==> config.mk <==
export PLATFORM = asap7
export DESIGN_NAME = decoder_3to8
export DESIGN_NICKNAME = d
export VERILOG_FILES = /design/src/rtl/decoder_3to8.sv
export SDC_FILE = /design/constraint.sdc
export NUM_CORES = 1
export LEC_CHECK = 0
export ABC_AREA = 1
export BUFFER_PORTS_ARGS = -buffer_cell BUFx4_ASAP7_75t_R
export CORE_UTILIZATION = 37
export CORNER = WC
export DETAILED_ROUTE_END_ITERATION = 10
export SLEW_MARGIN = 15
export SYNTH_ARGS = -nofsm -noshare
export SYNTH_HDL_FRONTEND = slang
export SYNTH_SLANG_ARGS = --single-unit
export TNS_END_PERCENT = 1
==> constraint.sdc <==
# times in ps, capacitances in fF
create_clock -name clk -period 141 [get_ports clk]
set_input_delay 21.15 -clock clk [delete_from_list [all_inputs] [get_ports clk]]
set_output_delay 21.15 -clock clk [all_outputs]
set_load 1 [all_outputs]
==> src/rtl/decoder_3to8.sv <==
// decoder_3to8: registered 3-to-8 one-hot decoder from panel switches to LEDs.
// Define DECODER_3TO8_SYNC_EN to add a 2-flop synchronizer on each switch input.
module decoder_3to8 (
    input  logic clk,
    input  logic rst_n,
    input  logic input_input_switch3_3,
    input  logic input_input_switch1_1,
    input  logic input_input_switch2_2,
    output logic output_led1_0_4,
    output logic output_led2_0_5,
    output logic output_led3_0_6,
    output logic output_led4_0_7,
    output logic output_led5_0_8,
    output logic output_led6_0_9,
    output logic output_led7_0_10,
    output logic output_led8_0_11
);
    logic [2:0] sw;
    logic [2:0] sel;
    logic [7:0] led_d, led_q;

    // Switch names do not follow bit order: switch3 is the MSB, switch2 the LSB.
    assign sw = {input_input_switch3_3, input_input_switch1_1, input_input_switch2_2};

`ifdef DECODER_3TO8_SYNC_EN
    logic [2:0] sync1_d, sync1_q, sync2_d, sync2_q;

    always_comb begin
        sync1_d = sw;
        sync2_d = sync1_q;
    end

    always_ff @(posedge clk or negedge rst_n) begin
        if (!rst_n) begin
            sync1_q <= 3'b000;
            sync2_q <= 3'b000;
        end else begin
            sync1_q <= sync1_d;
            sync2_q <= sync2_d;
        end
    end

    assign sel = sync2_q;
`else
    assign sel = sw;
`endif

    always_comb led_d = 8'b0000_0001 << sel;

    always_ff @(posedge clk or negedge rst_n) begin
        if (!rst_n) led_q <= 8'b0000_0001;
        else        led_q <= led_d;
    end

    assign output_led1_0_4  = led_q[0];
    assign output_led2_0_5  = led_q[1];
    assign output_led3_0_6  = led_q[2];
    assign output_led4_0_7  = led_q[3];
    assign output_led5_0_8  = led_q[4];
    assign output_led6_0_9  = led_q[5];
    assign output_led7_0_10 = led_q[6];
    assign output_led8_0_11 = led_q[7];
endmodule

==> impl_results.md <==
- Share of cells above drive strength 1: 0.5192
- Largest net degree at the start of global routing: 9
- DR vias: 279
- Placed cells: just under 80
- Antenna Nets Post-Route: 0
- Syn avg cell area: ~0.21 um^2
- Worst setup margin: -66.71 ps
- Top cells by area, synth: DFFASRHQNx1 46%, NOR3x2 26%, BUFx12f 12%
- Die width: 6.243 um
- Non-Filler Instances: 82
- Clock-pin slew on the worst setup and hold paths: between 20 and 25 ps
- CP Capture Type: output pin
- Via density: about 3.4
- CP required: between 100 and 150 ps
- CP peak stage delay: 85 ps
- Top flop regs: led_q x8
- Crit path DAT: approximately 190 ps
- VDD IR max: 2519 uV
- Dpl cell area: about 8.3 um^2
- Setup CP Type: flip-flop to output pin
- Yosys top cell by area: DFFASRHQNx1
- Area Growth Syn to Fin: 31.51%
- Mapped Area: 6.663 um^2
- Commonest cells post-synth: 8 x DFFASRHQNx1, 8 x INVx1, 6 x NOR3x2
- Worst Setup Start Kind: flip-flop
- Clk root buf: BUFx2
- Starting DRC count in detailed routing: 0
- Final HPWL DP: 59.70 um
- Final Max Slew Viols: 0
- Hold Fails Final Rpt: 0
- Fmax: approximately 4.8 GHz
- WHS: 14.07 ps
- Failing checks: negative setup slack
- Run status: complete, but fails checks
- Number of global-route vias before repair: 303
- Worst slew margin: 0.8170
- Post-Place Setup Slack: -13.61 ps
- Core Area: around 17 um^2
- Slowest stage cell, crit path: DFFASRHQNx1
- Period utilization: 1.473
- Cell Chain, Critical Path: INVx1 -> BUFx4f
- Row count: 15
- Post-route cell area: 8.763 um^2
- Final setup viols: 8
- Synth warnings: 1
- Starting density of the core: 0.3906
- WL per Instance: 0.8171 um
- Max reg flops: 8
- Flip-flop and latch count after synthesis: 8
- PD cells: between 10000 and 15000 nW/um^2
- H-tree level count: 1
- Async S/R FF share, synth: 1.000
- Bufs on Longest Clock Path: 2
- Fillers: just over 90
- Synth top area share: 0.4551
- Max_cap viols: 0
- Global-route wire length before repair: between 100 and 150 um
- Grt ovf: 0
- Max FO, Critical Path: 1
- CTS tree: done
- Placer Congestion: between 0.4 and 0.5
- Port bufs: 12
- CTS Buf Count: 3
- Die footprint: roughly 39 um^2
- Die Y: ~6.2 um
- Lkg Pwr: 87.98 nW
- GR Util All Layers: 0.02839
- Ys flop type: DFFASRHQNx1
- Antenna cells: 0
- Register area share after synthesis: 0.4551
- Min cycle time layout: roughly 210 ps
- Mapped Cells: 31
- Post-CTS setup buffers: 0
- Hold Crit Class: primary input to flip-flop
- Post-synth cell types: 9
- Top reg by flops: led_q
- Final #Nets: 59
- Io pins: 13
- Clock sink total: 8
- Worst slew pin tran: just under 60 ps
- Post-route DRC: 0
- Final WL: 67 um
- Drt pass-1 iters: 1
- Pwr Total: 0.09071 mW
- RSZ-0062 raised after global routing: true
worst paths after layout:
kind | from | end | slack, ps | cells past startpoint
setup / recovery | led_q[0] | output_led1_0_4 | -67 | 2
hold / removal | input_input_switch2_2 | led_q[0] | 14 | 2
max in group asynchronous | rst_n | led_q[0] | 82 | 3
min in group asynchronous | rst_n | led_q[1] | 19 | 3
cell type report:
type | count | area, um^2 | share of cell area
inverter | 11 | 0.6853 | 0.07820
multi-input combinational | 8 | 2.114 | 0.2413
clock buffer | 3 | 0.2187 | 0.02496
tap | 30 | 0.8748 | 0.09983
timing repair buffer | 14 | 1.487 | 0.1697
tie | 8 | 0.3499 | 0.03993
sequential | 8 | 3.033 | 0.3461
metrics by stage:
| step | utilization | setup TNS, ps |
|---|---|---|
| 2_1_floorplan | - | 0 |
| 3_3_place_gp | 0.4855 | -152.0 |
| 3_5_place_dp | 0.4855 | -159.2 |
| 4_1_cts | 0.5137 | -546.9 |
| 5_1_grt | 0.5137 | -591.2 |
| 6_report | 0.5137 | -528.7 |
power by group:
group	total, mW	switching, mW	internal, mW
Sequential	0.0360	0.000528	0.0355
Clock	0.0322	0.0154	0.0168
Combinational	0.0225	0.0132	0.00919
cell families (layout without fill, tap and decap cells):
family / Yosys count / in the layout / share of synthesized area
buffers and inverters: 14 / 28 / 0.2210
flip-flops: 8 / 8 / 0.4551
other: 1 / 8 / 0.006565
AND/OR/NAND/NOR: 8 / 8 / 0.3173
worst max-delay path: cells and delay by family (launching register included):
family | cells | cell delay [ps]
buf+inv | 2 | 48
flops | 1 | 85
what timing repair did:
| item | CTS | global route |
|---|---|---|
| endpoints found under the hold margin | 8 | 0 |
| gates resized for setup | 8 | 0 |
| setup endpoints to repair | 8 | 8 |
| hold buffers | 2 | 0 |
| cloned | 0 | 0 |
| pin swaps | 0 | 0 |
metal layers:
| layer | track usage | wire length, um | vias to the layer above |
|---|---|---|---|
| M7 | 0 | 0 | - |
| M6 | 0 | 0 | 0 |
| M5 | 0.03563 | 5 | 0 |
| M4 | 0.01738 | 12 | 5 |
| M3 | 0.04425 | 30 | 15 |
| M2 | 0.04797 | 18 | 145 |
| M1 | - | - | 114 |
cells in the final DEF (no fill, tap or decap):
cell / n
NOR3x2: 6
AND3x4: 1
DFFASRHQNx1: 8
INVx1: 8
BUFx4f: 8
TIEHIx1: 8
NOR3x1: 1
BUFx2: 5
INVx5: 1
BUFx4: 4
INVx6: 2
Note: power is estimated with default switching activity, not from simulation.
